**src/rtl/id_ex_pipe.sv**
```systemverilog
// ID->EX pipeline register: valid/ready handshake, synchronous flush, bubble zeroing, saturating stall counter.
// Optional feature macro: ID_EX_SKID_EN adds a skid entry so id_ready is driven from a flop.
module id_ex_pipe #(
  parameter int DATA_W   = 32,
  parameter int ADDR_W   = 5,
  parameter int ALUOP_W  = 8,
  parameter int ALUSEL_W = 3,
  parameter int CNT_W    = 16
) (
  input  logic                clk,
  input  logic                rst,
  input  logic                flush,
  input  logic                id_valid,
  output logic                id_ready,
  input  logic [ALUOP_W-1:0]  id_aluop,
  input  logic [ALUSEL_W-1:0] id_alusel,
  input  logic [DATA_W-1:0]   id_reg1,
  input  logic [DATA_W-1:0]   id_reg2,
  input  logic [ADDR_W-1:0]   id_wd,
  input  logic                id_wreg,
  output logic                ex_valid,
  input  logic                ex_ready,
  output logic [ALUOP_W-1:0]  ex_aluop,
  output logic [ALUSEL_W-1:0] ex_alusel,
  output logic [DATA_W-1:0]   ex_reg1,
  output logic [DATA_W-1:0]   ex_reg2,
  output logic [ADDR_W-1:0]   ex_wd,
  output logic                ex_wreg,
  output logic [CNT_W-1:0]    stall_cnt
);

  localparam logic [ALUOP_W-1:0]  EXE_NOP_OP   = '0;
  localparam logic [ALUSEL_W-1:0] EXE_RES_NOP  = '0;
  localparam logic [DATA_W-1:0]   ZeroWord     = '0;
  localparam logic                WriteDisable = 1'b0;

  typedef struct packed {
    logic [ALUOP_W-1:0]  aluop;
    logic [ALUSEL_W-1:0] alusel;
    logic [DATA_W-1:0]   reg1;
    logic [DATA_W-1:0]   reg2;
    logic [ADDR_W-1:0]   wd;
    logic                wreg;
  } pl_t;

  typedef enum logic [1:0] {
    EMPTY = 2'd0,
    ONE   = 2'd1,
    TWO   = 2'd2
  } state_e;

  state_e           state_q, state_d;
  pl_t              main_q, main_d;
  pl_t              in_pl;
  logic [CNT_W-1:0] cnt_q, cnt_d;
  logic             valid_w, acc, pop;

  assign in_pl = '{aluop: id_aluop, alusel: id_alusel, reg1: id_reg1,
                   reg2: id_reg2, wd: id_wd, wreg: id_wreg};

  assign valid_w = (state_q != EMPTY);
  assign pop     = valid_w && ex_ready;
  assign acc     = id_valid && id_ready && !flush;

`ifdef ID_EX_SKID_EN
  pl_t  skid_q, skid_d;
  logic skid_full_q, skid_full_d;

  // Registered ready: EX backpressure never reaches ID combinationally.
  assign id_ready    = !skid_full_q;
  assign skid_full_d = (state_d == TWO);
`else
  assign id_ready = !valid_w || ex_ready;
`endif

  always_comb begin
    state_d = state_q;
    main_d  = main_q;
`ifdef ID_EX_SKID_EN
    skid_d  = skid_q;
`endif
    if (flush) begin
      // A pop in this cycle still completes; everything held is discarded.
      state_d = EMPTY;
      main_d  = '0;
`ifdef ID_EX_SKID_EN
      skid_d  = '0;
`endif
    end else begin
      case (state_q)
        EMPTY: begin
          if (acc) begin
            state_d = ONE;
            main_d  = in_pl;
          end
        end
        ONE: begin
          if (pop && !acc) begin
            state_d = EMPTY;
            main_d  = '0;
          end else if (pop && acc) begin
            main_d  = in_pl;
`ifdef ID_EX_SKID_EN
          end else if (acc) begin
            state_d = TWO;
            skid_d  = in_pl;
`endif
          end
        end
`ifdef ID_EX_SKID_EN
        TWO: begin
          if (pop) begin
            state_d = ONE;
            main_d  = skid_q;
            skid_d  = '0;
          end
        end
`endif
        default: begin
          state_d = EMPTY;
          main_d  = '0;
        end
      endcase
    end
  end

  always_comb begin
    cnt_d = cnt_q;
    if (valid_w && !ex_ready && (cnt_q != '1))
      cnt_d = cnt_q + CNT_W'(1);
  end

  always_ff @(posedge clk) begin
    if (rst) begin
      state_q <= EMPTY;
      main_q  <= '0;
      cnt_q   <= '0;
    end else begin
      state_q <= state_d;
      main_q  <= main_d;
      cnt_q   <= cnt_d;
    end
  end

`ifdef ID_EX_SKID_EN
  always_ff @(posedge clk) begin
    if (rst) begin
      skid_q      <= '0;
      skid_full_q <= 1'b0;
    end else begin
      skid_q      <= skid_d;
      skid_full_q <= skid_full_d;
    end
  end
`endif

  // Bubbles present an all-zero NOP regardless of register contents.
  assign ex_valid  = valid_w;
  assign ex_aluop  = valid_w ? main_q.aluop  : EXE_NOP_OP;
  assign ex_alusel = valid_w ? main_q.alusel : EXE_RES_NOP;
  assign ex_reg1   = valid_w ? main_q.reg1   : ZeroWord;
  assign ex_reg2   = valid_w ? main_q.reg2   : ZeroWord;
  assign ex_wd     = valid_w ? main_q.wd     : '0;
  assign ex_wreg   = valid_w ? main_q.wreg   : WriteDisable;
  assign stall_cnt = cnt_q;

endmodule

```
**config.mk**
```make
export PLATFORM = asap7
export DESIGN_NAME = id_ex_pipe
export DESIGN_NICKNAME = d
export VERILOG_FILES = /design/src/rtl/id_ex_pipe.sv
export SDC_FILE = /design/constraint.sdc
export NUM_CORES = 1
export LEC_CHECK = 0
export ABC_AREA = 1
export BUFFER_PORTS_ARGS = -buffer_cell BUFx2_ASAP7_75t_R
export CAP_MARGIN = 20
export CORE_ASPECT_RATIO = 1.1
export CORE_MARGIN = 1.5
export CORE_UTILIZATION = 47
export CORNER = TC
export CTS_CLUSTER_DIAMETER = 40
export DETAILED_ROUTE_END_ITERATION = 12
export PLACE_DENSITY_LB_ADDON = 0.12
export SYNTH_ARGS = -nofsm -noshare
export SYNTH_HDL_FRONTEND = slang
export SYNTH_SLANG_ARGS = --single-unit
```
**constraint.sdc**
```tcl
# times in ps, capacitances in fF
create_clock -name clk -period 250 [get_ports clk]
set_clock_uncertainty 5 [all_clocks]
set_input_delay 50 -clock clk [delete_from_list [all_inputs] [get_ports clk]]
set_output_delay 50 -clock clk [all_outputs]
set_load 2 [all_outputs]
```
After elaboration in Yosys (flattened, before gate mapping)
Index checks and enable logic that the tools add are counted.
W data, S select, Z words.
- $add $sub $neg: 1
- eq/ne operators: 5
- multiplexer cells: 13
- reduce and logical (&&, ||, !) cells: 17
- operators by type and width (cell ; number):
    $mux W81 ; 3
    $pmux W81 S2 ; 1
    $mux W32 ; 2
    $add A16 B1 Y16 const B ; 1
    $ne A16 B16 Y1 const B ; 1
    $mux W8 ; 1
    $logic_and A1 B1 Y1 ; 7
    $mux W5 ; 1
    $logic_not A1 Y1 ; 4
    $mux W2 ; 2
    $ne A2 B2 Y1 const B ; 2
    $pmux W2 S2 ; 1
    $reduce_and A2 Y1 ; 2
    $mux W3 ; 1
    $ne A3 B3 Y1 const B ; 1
    $eq A2 B1 Y1 const B ; 1
    $logic_not A2 Y1 ; 1
    $reduce_bool A2 Y1 ; 1
    $reduce_or A2 Y1 ; 1
    $logic_or A1 B1 Y1 ; 1
    $mux W1 ; 1
- register bits: 99
- input bits: 86
- logic and storage cells: 44

Depth between registers and ports, before layout
Gate-level depths: netlist (run 1).
- word-level depth: 9
- gate-level depth with buffers: 8
- depth with buffers taken out: 8

Least setup slack after synthesis (run 1)
No wires, ideal clock.
- path kind: register -> register
- from: reg cnt_q[4], in the netlist stall_cnt[4]
- to: reg cnt_q[4], in the netlist stall_cnt[4]
- library setup time: 21.2 ps
- data arrival time: 246.0 ps
- data required time: 223.8 ps
- slack: -22.2 ps
- stages on the path, launching flop included: 8
- path buffers: 0
- period minus slack after synthesis: 272.2 ps
- path through: DFFHQNx1 -> NOR2x1 -> NAND2x2 -> NOR2x2 -> AOI21x1 -> AND2x4 -> INVx1 -> AOI21x1
- longest elaborated chain between the ends: 2
- elaborated cells between the ends (all ways): 3
- RTL lines (element ; RTL line ; source):
    start: declaration ; 55 ; logic [CNT_W-1:0] cnt_q, cnt_d;
    start signal: assignment ; 141 ; cnt_q <= cnt_d;
    parallel branches: the longest is 2 deep, another holds $add A16 B1 Y16 ; - ;
Several ways; the timed one is not identified.
A chain may end at the register's enable or synchronous reset.

Worst setup path after layout (run 1)
- from: reg state_q[0]
- to: out ex_reg1[22]
- longest elaborated chain between the ends: 2
- RTL lines (element ; RTL line ; source):
    start: declaration ; 52 ; state_e state_q, state_d;
    start signal: assignment ; 139 ; state_q <= state_d;
    $reduce_bool A2 Y1 ; 61 ; assign valid_w = (state_q != EMPTY);
    $mux W32 ; 161 ; assign ex_reg1 = valid_w ? main_q.reg1 : ZeroWord;
    end: declaration ; 25 ; output logic [DATA_W-1:0] ex_reg1,
No other way between the ends.

==> results of run 1 <==
## tightest hold or removal path, stage by stage
cell	delay (ps)
BUFx2	16
INVx1	9
AO21x1	18
INVx1	7
## through the flow
stage | worst slack (ps) | hold slack (ps) | std cells | instance area, um2
floorplan | -13.2 | 51.4 | 592 | 73.1
detailed placement | 5.21 | 62.8 | 867 | 90.4
finish | -47.6 | 10.0 | 1032 | 113
global placement | 8.74 | 61.7 | 867 | 90.4
CTS | -48.4 | 8.16 | 975 | 102
global route | -57.1 | 7.47 | 1032 | 113
## where the power goes
part           internal (mW)  switching, mW
sequential             0.472        0.00638
combinational          0.118          0.102
clock                  0.187          0.167
## what timing repair did
item,4_1_cts,5_1_grt
resized for setup,95,105
endpoints found under the setup margin,87,185
setup buffers,11,34
hold endpoints to repair,81,0
hold buffers,81,0
gates cloned,0,26
pin swaps,4,23
## synthesized netlist by cell type (2+ instances only)
master and n:
NOR2x1 190, INVx1 104, DFFHQNx1 98, AOI22x1 81, BUFx2 34, NAND2x1 20
AOI21x1 16, OAI21x1 10, AO21x1 6, AND2x2 4, AND3x1 4, NOR2x2 4
OA21x2 4, BUFx3 3, INVx2 3, NAND2x2 3, NOR3x1 2
## state kept, by name, indices dropped and copies added (netlist names)
register,cells
stall_cnt,16
main_q,81
state_q,1
## area by class of cell
cell class              instances  area (um2)
clock buffers                  14        2.27
clock inverters                 2       0.219
fillers                       755        37.4
inverters                     108        4.96
multi-input cells             349        37.1
flip-flops and latches         98        28.6
well taps                      94        2.74
repair buffers                367        36.7
## cell families (layout without fill, tap and decap cells)
group | Yosys count | after routing
AND/OR/NAND/NOR | 231 | 232
AO/OA/AOI/OAI | 117 | 117
buffers and inverters | 146 | 491
flip-flops | 98 | 98
## cells in the final DEF (no fill, tap or decap)
cell / n
BUFx3: 135
AO21x1: 6
INVx6: 1
OAI21x1: 10
AOI21x1: 16
BUFx4f: 2
AOI22x1: 81
OR2x2: 1
BUFx16f: 5
INVx3: 4
BUFx24: 3
NAND3x1: 1
AND2x6: 1
BUFx10: 2
BUFx8: 1
OR4x1: 1
INVx2: 8
AND2x2: 2
AND3x1: 4
NOR3x1: 2
BUFx2: 176
INVx5: 1
INVx1: 96
NOR2x2: 7
OA21x2: 4
NAND2x2: 3
BUFx12f: 24
AND2x4: 3
NAND2x1: 20
DFFHQNx1: 97
DFFHQNx3: 1
BUFx4: 11
BUFx6f: 22
NOR2x1: 187
## path summary, 6_finish.rpt
path / cells after the start / endpoint / from / slack, ps
worst min-delay path: 4 / state_q[0]$_SDFFE_PP0P_ / id_valid / 10
worst max register to register: 10 / main_q[80]$_SDFFE_PP0P_ / state_q[0]$_SDFFE_PP0P_ / -28
worst max-delay path: 4 / ex_reg1[22] / state_q[0]$_SDFFE_PP0P_ / -48
worst min register to register: 3 / main_q[67]$_SDFFE_PP0P_ / main_q[67]$_SDFFE_PP0P_ / 62
## layer usage
layer  wire length [um]  share of wire [%]  vias to the layer above  global-route usage (%)
M2                  713                 35                     3332                    18.7
M4                  193                9.5                      119                    3.45
M7                    0                  0                        -                       0
M6                    0                  0                        0                       0
M3                 1010                 50                      421                    18.9
M1                    -                  -                     2523                       -
M5                  113                5.6                        0                    3.67
==> results.md, run 1 <==
- Post-synth ARST share: 0%
- Die height: 16.1 um
- Total of max-cap violations: 0
- Worst Tran Pin Value: 144 ps
- First-pass GRT wire length: 2880 um
- Top-level port count: 185
- Synth warn: 1
- Final hold violations: 0
- Crit path DAT: 243 ps
- Area grow syn2layout: 54.5%
- PD cells: 9340 nW/um2
- Adder-cell share of the synthesized area: 0%
- Leak: 121 nW
- Critical Path RT: 195 ps
- Synthesized area per cell: 0.123 um2
- Cell family with most CP delay: flip-flops
- Endpoint class of the critical path: primary output
- Vias in the first global route: 5999
- CTS tree: built
- CTS Sinks: 98
- CP max stage cell: DFFHQNx3
- Root Buffer Master: BUFx4
- Congestion Overflow GR: 0
- Setup crit start kind: flip-flop
- Detailed-route via count: 6395
- I/O Buffers: 184
- Initial detailed-routing violation count: 89
- HP Class: in2reg
- Wire per inst: 1.97 um
- Reg clk slew, reported paths: 30 ps
- DR DRC count: 0
- Status: finished with violations
- Simple-gate portion of the synthesized area: 28.7%
- Failing checks: setup timing
- Final Cycle Share: 119%
- Post-synth net total: 678
- Main combinational cell family by area after synthesis: simple AND/OR/NAND/NOR gates
- Yosys top cell area share: 39.2%
- Overall power: 1.05 mW
- VDD IR max: 0.00378 V
- Max Fclk: 3.36 GHz
- Synthesized cell area: 72.9 um2
- CP Class: reg2out
- CTS Buf Count: 9
- Max Buffers Root-to-Sink: 2
- Slew HR: 55.1%
- Clock latency on the worst-skew pair: 67 ps
- RSZ-0062 raised after global routing: yes
- Core box area: 150 um2
- PnR worst setup slack: -47.6 ps
- DR pass1 iterations: 4
- Maximum fanout along the worst path: 19
- Synth top area cells: DFFHQNx1 39%, NOR2x1 23%, AOI22x1 16%
- Core Rows: 47
- Max-slew violation count: 0
- Min cycle time layout: 298 ps
- Antenna cell count: 0
- Post-synthesis compound-gate area fraction: 21.6%
- CTS H-tree depth: 3
- Crit path cell chain: BUFx12f -> BUFx12f -> NOR2x1 -> BUFx3
- Drt via density: 6.20
- Main flop type after synthesis: DFFHQNx1
- Routed wire length: 2030 um
- Final ANT Viol Nets: 0
- Largest area contributor in the netlist: DFFHQNx1
- Largest net degree at the start of global routing: 47
- Yosys cell types: 23
- Tot GR Track Use: 9.20%
- Die area: 239 um2
- Global placement routability congestion: 0.547
- Mapped Cells: 592
- Worst path max stage delay: 81 ps
- Post-synthesis sequential area ratio: 39.2%
- Yosys reg bits: 98
- Share of cells above drive strength 1: 44.5%
- Final cell utilization of the core: 75.1%
- Starting density of the core: 48.6%
- Setup TNS: -5533 ps
- Worst Path Buf+Inv: 3
- CP dominant cell by count: BUFx12f
- Post-layout net count: 1019
- Die width: 14.9 um
- Xor and xnor area share after synthesis: 0%
- Final setup viols: 172
- Dpl hpwl: 1290 um
No activity file was read; power rests on OpenSTA's default activity.
==> inputs of run 2 (changes only) <==
--- a/config.mk
+++ b/config.mk
@@ -6,14 +6,14 @@
 export NUM_CORES = 1
 export LEC_CHECK = 0
 export ABC_AREA = 1
-export BUFFER_PORTS_ARGS = -buffer_cell BUFx2_ASAP7_75t_R
 export CAP_MARGIN = 20
 export CORE_ASPECT_RATIO = 1.1
 export CORE_MARGIN = 1.5
-export CORE_UTILIZATION = 47
+export CORE_UTILIZATION = 57
 export CORNER = TC
 export CTS_CLUSTER_DIAMETER = 40
 export DETAILED_ROUTE_END_ITERATION = 12
+export DONT_BUFFER_PORTS = 1
 export PLACE_DENSITY_LB_ADDON = 0.12
 export SYNTH_ARGS = -nofsm -noshare
 export SYNTH_HDL_FRONTEND = slang
==> run 2 against run 1 <==
Effect of this change: the flow still finishes with violations (setup timing); register-to-register slack worse by 2 ps; sequential share of layout area is 3.0 points higher; critical path depth is 1 lower; non-clock buffer count is 147 lower; die area is 14% lower; sequential cell count stayed put; utilization is 5.7 points higher; critical path type unchanged; largest power group unchanged.
==> results.md, run 2 (synthesis results as in run 1) <==
- Status: finished with violations
- Failing checks: setup timing
- Final Cycle Share: 112% (-6.6 points)
- HP Class: in2reg
- Max-slew violation count: 0 (unchanged)
- PnR worst setup slack: -31.1 ps (+16.5 ps)
- Drt via density: 6.74 (+8.8%)
- Inst Count DP: 675 (-22%)
- Worst Tran Pin Value: 115 ps (-28.3 ps)
- Fin area: 101 um2 (-11%)
- Combinational share of power: 20.7% (-0.2 points)
- Switching share of power: 27.9% (+1.8 points)
- Largest net degree at the start of global routing: 45 (-4.3%)
- CTS Sinks: 98 (unchanged)
- Final ANT Viol Nets: 0 (unchanged)
- Crit path cell chain: BUFx12f -> BUFx16f -> NOR2x2
- First-pass GRT wire length: 2750 um (-4.6%)
- Vias in the first global route: 5273 (-12%)
- Post-route non-filler standard cell count: 874 (-15%)
- Dpl cell area: 76.7 um2 (-15%)
- CTS Buf Count: 9 (unchanged)
- CP max stage cell: DFFHQNx3
- Slew HR: 64.0% (+8.8 points)
- Total of max-cap violations: 0 (unchanged)
- Root Buffer Master: BUFx4
- Max Fclk: 3.56 GHz (+5.9%)
- CTS tree: built
- Reg2reg start: state_q[0]$_SDFFE_PP0P_
- Die area: 205 um2 (-14%)
- Core box area: 125 um2 (-17%)
- Global placement routability congestion: 0.535 (-2.3%)
- RSZ-0062 raised after global routing: yes
- P_sw: 261 uW (-5.2%)
- Dpl hpwl: 1160 um (-10%)
- Leak: 90.9 nW (-25%)
- Pre-CTS setup slack: 6.33 ps (+1.11 ps)
- Share of cells above drive strength 1: 42.9% (-1.6 points)
- Maximum fanout along the worst path: 10 (-9)
- Worst Path Buf+Inv: 2 (-1)
- Worst path max stage delay: 82 ps (about the same)
- Core Rows: 43 (-8.5%)
- Fillers: 507 (-33%)
- Congestion Overflow GR: 0 (unchanged)
- Starting density of the core: 58.5% (+9.9 points)
- Reg clk slew, reported paths: 27 ps (-3 ps)
- Most flops, register: main_q
- Setup crit start: state_q[0]$_SDFFE_PP0P_
- Post-layout net count: 871 (-15%)
- Reg power frac: 51.5% (+6.1 points)
- Wire per inst: 2.30 um (+17%)
- Area grow syn2layout: 38.1%
- Tot GR Track Use: 10.2% (+1.0 points)
- I/O Buffers: 0 (-100%)
- Setup crit start kind: flip-flop
- Max Buffers Root-to-Sink: 2 (unchanged)
- Worst hold start: id_alusel[1]
- Antenna cell count: 0 (unchanged)
- Final hold violations: 0 (unchanged)
- DR DRC count: 0 (unchanged)
- Routed wire length: 2010 um (-1.1%)
- Detailed-route via count: 5892 (-7.9%)
- Critical Path RT: 195 ps (about the same)
- DR pass1 iterations: 3 (-1)
- CTS H-tree depth: 3 (unchanged)
- Number of flip-flops in the largest register: 81 (unchanged)
- Cell family with most CP delay: flip-flops
- Final setup viols: 164 (-4.7%)
- Die height: 14.9 um (-7.5%)
- Crit path DAT: 226 ps (-17 ps)
- Commonest cells after routing, fill and taps aside: 165 x BUFx2, 109 x NOR2x1, 103 x INVx1
- Initial detailed-routing violation count: 86 (-3.4%)
- CP Class: reg2out
- Clock share of power: 27.8% (-5.9 points)
- Clock latency on the worst-skew pair: 66 ps (about the same)
- Commonest non-fill, non-tap cell in the layout: BUFx2
- Die width: 13.8 um (-7.3%)
- VDD IR max: 0.00842 V (+120%)
- Min cycle time layout: 281 ps (-16.5 ps)
- Top-level port count: 185 (unchanged)
- Internal: 674 uW (-13%)
- Endpoint class of the critical path: primary output
- PD cells: 9280 nW/um2 (-0.64%)
[run 2: changes by cell type in the layout (fill, tap and decap cells not counted), sizes merged]
cell	delta
AND2	-1
INV	-1
BUF	-148
[run 2: timing repair]
action	CTS	global route
pin swaps	0	8
endpoints found under the hold margin	93	24
resized for setup	90	35
setup buffers	1	7
gates cloned	2	12
hold buffers	139	24
endpoints found under the setup margin	82	165
[run 2: worst register-to-register path, delay by kind of cell (launching register included)]
family                 cells  stage delay [ps]
flip-flops                 1               82
AND/OR/NAND/NOR            2               27
buffers and inverters      4              109
AO/OA/AOI/OAI              2               46
[run 2: routing by layer]
| metal | routed length [um] | GRT usage, % | vias up | share of wire, % |
|---|---|---|---|---|
| M3 | 1070 | 20.7 | 426 | 53 |
| M2 | 636 | 20.9 | 3125 | 32 |
| M1 | - | - | 2224 | - |
| M6 | 0 | 0 | 0 | 0 |
| M7 | 0 | 0 | - | 0 |
| M5 | 108 | 4.15 | 0 | 5.4 |
| M4 | 194 | 3.92 | 117 | 9.7 |
[run 2: final timing paths]
kind	to	slack [ps]	depth (start not counted)
setup reg to reg	main_q[38]$_SDFFE_PP0P_	-30	8
hold reg to reg	main_q[78]$_SDFFE_PP0P_	67	3
setup / recovery	ex_reg2[27]	-31	3
hold / removal	main_q[71]$_SDFFE_PP0P_	5	3
[run 2: per-stage QoR]
step | power [mW] | util (%) | hold WS [ps] | TNS, ps
finish | 0.935 | 80.8 | 4.50 | -3908
global route | 0.954 | 80.8 | 3.84 | -5029
CTS | 0.895 | 75.2 | -1.95 | -2178
detailed placement | 0.597 | 61.5 | 42.1 | 0
global placement | 0.597 | 61.5 | 41.4 | 0
floorplan | 0.586 | - | 51.4 | -37.2
[run 2: final cells by class]
class                   count  area [um2]  share of cell area [%]
clock inverters             1       0.102                   0.101
multi-input cells         348        41.5                    41.2
clock buffers              13        1.47                    1.46
inverters                 108        4.84                    4.80
well taps                  86        2.51                    2.49
repair buffers            220        21.8                    21.6
flip-flops and latches     98        28.6                    28.4
[run 2: power groups by stage]
stage | logic (mW) | clock network, mW | registers (mW)
detailed placement | 0.0987 | 0 | 0.499
CTS | 0.155 | 0.259 | 0.481
global route | 0.200 | 0.272 | 0.482
floorplan | 0.0884 | 0 | 0.498
finish | 0.193 | 0.260 | 0.482
global placement | 0.0982 | 0 | 0.498
==> inputs of run 3 (changes only) <==
--- a/config.mk
+++ b/config.mk
@@ -7,14 +7,14 @@
 export LEC_CHECK = 0
 export ABC_AREA = 1
 export CAP_MARGIN = 20
-export CORE_ASPECT_RATIO = 1.1
+export CORE_ASPECT_RATIO = 1.25
 export CORE_MARGIN = 1.5
 export CORE_UTILIZATION = 57
 export CORNER = TC
 export CTS_CLUSTER_DIAMETER = 40
 export DETAILED_ROUTE_END_ITERATION = 12
 export DONT_BUFFER_PORTS = 1
-export PLACE_DENSITY_LB_ADDON = 0.12
+export PLACE_DENSITY = 0.88
 export SYNTH_ARGS = -nofsm -noshare
 export SYNTH_HDL_FRONTEND = slang
 export SYNTH_SLANG_ARGS = --single-unit
==> constraint.sdc (replaced) <==
# times in ps, capacitances in fF
create_clock -name clk -period 250 [get_ports clk]
set_clock_uncertainty 5 [all_clocks]
set_input_delay 37.5 -clock clk [delete_from_list [all_inputs] [get_ports clk]]
set_output_delay 37.5 -clock clk [all_outputs]
set_load 2 [all_outputs]
==> run 3 against run 2 <==
Effect of this change: the run still ends with setup timing unresolved; cell area rose by 4.1%; sequential power barely moved; total power grew 8.5%; die area up 0.18%; largest power group unchanged; utilization is 2.9 points higher; routed wire length increased by 14%; global-route usage rose by 0.23 points; fmax increased by 3.0%; register-to-register slack better by 8 ps; via count rose by 6.9%; sequential cell count did not move.
==> results.md, run 3 (synthesis results as in run 1) <==
- GRT busiest layer: M3
- Core Rows: 46 (+7.0%)
- CTS Sinks: 98 (unchanged)
- Total of max-cap violations: 0 (unchanged)
- Max-slew violation count: 0 (unchanged)
- Post-layout net count: 916 (+5.2%)
- HP Class: in2reg
- Detailed-route via count: 6301 (+6.9%)
- Grt M2 use: 17.9% (-3.0 points)
- Largest net degree at the start of global routing: 65 (+44%)
- Endpoint class of the critical path: primary output
- Post-route non-filler standard cell count: 926 (+5.9%)
- Area grow syn2layout: 43.9%
- Final setup viols: 173 (+5.5%)
- Final cell utilization of the core: 83.7% (+2.9 points)
- First-pass GRT wire length: 2760 um (+0.44%)
- Overall power: 1.01 mW (+8.5%)
- Dpl cell area: 76.4 um2 (-0.49%)
- Setup TNS: -2677 ps (+1231 ps)
- Max Fclk: 3.66 GHz (+3.0%)
- Fin area: 105 um2 (+4.1%)
- Tot GR Track Use: 10.4% (+0.23 points)
- Number of flip-flops in the largest register: 81 (unchanged)
- Routed wire length: 2280 um (+14%)
- Antenna cell count: 0 (unchanged)
- Clock share of power: 32.1% (+4.3 points)
- Most flops, register: main_q
- Status: finished with violations
- Die height: 15.6 um (+5.3%)
- Crit path DAT: 230 ps (+4 ps)
- Final hold violations: 0 (unchanged)
- Final ANT Viol Nets: 0 (unchanged)
- Congestion Overflow GR: 0 (unchanged)
- PnR worst setup slack: -23.0 ps (+8.12 ps)
- Dpl hpwl: 1210 um (+4.5%)
- Initial detailed-routing violation count: 110 (+28%)
- Starting density of the core: 58.2% (-0.31 points)
- Global placement routability congestion: 0.542 (+1.3%)
- Worst Tran Pin Value: 146 ps (+30.3 ps)
- Fillers: 422 (-17%)
- Combinational share of power: 20.3% (-0.4 points)
- Leak: 95.6 nW (+5.2%)
- Flop-to-flop setup slack: -22 ps (+8 ps)
- Wire per inst: 2.47 um (+7.4%)
- Reg clk slew, reported paths: 30 ps (+3 ps)
- Reg power frac: 47.5% (-4.0 points)
- Slew HR: 54.5% (-9.5 points)
- Inst Count DP: 678 (+0.44%)
- Critical Path RT: 208 ps (+12 ps)
- Root Buffer Master: BUFx4
- Drt via density: 6.80 (+0.94%)
- CTS tree: built
- Setup crit start kind: flip-flop
- PD cells: 9670 nW/um2 (+4.2%)
- Min cycle time layout: 273 ps (-8.12 ps)
- P_sw: 274 uW (+4.8%)
- M3 Usage GRT: 23.2% (+2.5 points)
- Internal: 741 uW (+9.9%)
- Switching share of power: 27.0% (-0.95 points)
- Commonest cells after routing, fill and taps aside: 209 x BUFx2, 109 x NOR2x1, 103 x INVx1
- Core box area: 125 um2 (+0.53%)
- DR pass1 iterations: 4 (+1)
- Vias in the first global route: 5507 (+4.4%)
- Pre-CTS setup slack: 6.53 ps (+0.198 ps)
- Clock latency on the worst-skew pair: 66 ps (about the same)
- Routing usage on M4: 4.12% (+0.20 points)
- CTS H-tree depth: 3 (unchanged)
- Top-level port count: 185 (unchanged)
- Die width: 13.1 um (-4.8%)
- Commonest non-fill, non-tap cell in the layout: BUFx2
- CP Class: reg2out
- Failing checks: setup timing
- I/O Buffers: 0 (unchanged)
- DR DRC count: 0 (unchanged)
- CTS Buf Count: 9 (unchanged)
- Die area: 205 um2 (+0.18%)
- Final worst hold slack: 1.46 ps (-3.05 ps)
- Max Buffers Root-to-Sink: 2 (unchanged)
- Share of cells above drive strength 1: 46.0% (+3.1 points)
- VDD IR max: 0.00609 V (-28%)
- Final Cycle Share: 109% (-3.2 points)
- RSZ-0062 raised after global routing: yes
- Maximum fanout along the worst path: 11 (+1)
## run 3: cell count changes in the layout (fill, tap and decap cells not counted), sizes merged
cell / change
INV: +1
BUF: +45
## run 3: repair_timing
| item | CTS | global route |
|---|---|---|
| hold endpoints to repair | 98 | 56 |
| cloned | 0 | 16 |
| hold buffers | 140 | 68 |
| pin swaps | 4 | 5 |
| gates resized for setup | 17 | 129 |
| setup buffers | 3 | 6 |
| setup endpoints to repair | 82 | 172 |
## run 3: power groups by stage
stage	combinational [mW]	clock [mW]	sequential (mW)
after floorplan	0.0884	0	0.498
after global placement	0.0934	0	0.499
after detailed placement	0.0948	0	0.499
after CTS	0.142	0.324	0.479
after global routing	0.212	0.338	0.483
final	0.206	0.326	0.482
## run 3: critical path, cell delays in order, from the launching register on
cell,delay (ps)
DFFHQNx3,87
BUFx12f,31
BUFx12f,26
NOR2x2,17
## run 3: worst paths after layout
| kind | start | end | cells past startpoint |
|---|---|---|---|
| max | state_q[0]$_SDFFE_PP0P_ | ex_reg2[16] | 3 |
| min | id_reg1[17] | main_q[55]$_SDFFE_PP0P_ | 4 |
| max reg2reg | state_q[0]$_SDFFE_PP0P_ | main_q[74]$_SDFFE_PP0P_ | 7 |
| min reg2reg | stall_cnt[6]$_SDFFE_PP0P_ | stall_cnt[6]$_SDFFE_PP0P_ | 2 |
## run 3: layout make-up
cell class / instances / area [um2] / area share [%]
Sequential cell: 98 / 28.6 / 27.3
Multi-Input combinational cell: 348 / 41.4 / 39.5
Timing Repair Buffer: 265 / 25.2 / 24.0
Clock inverter: 2 / 0.146 / 0.139
Clock buffer: 13 / 2.07 / 1.97
Inverter: 108 / 4.86 / 4.63
Tap cell: 92 / 2.68 / 2.56
## run 3: layer usage
metal  up-vias  part of all wire, %  routed length (um)
M5           4                  8.9                 204
M3         489                   53                1200
M1        2315                    -                   -
M4         143                  9.1                 208
M6           2                    0                   0
M7           -                0.088                   2
M2        3348                   29                 664
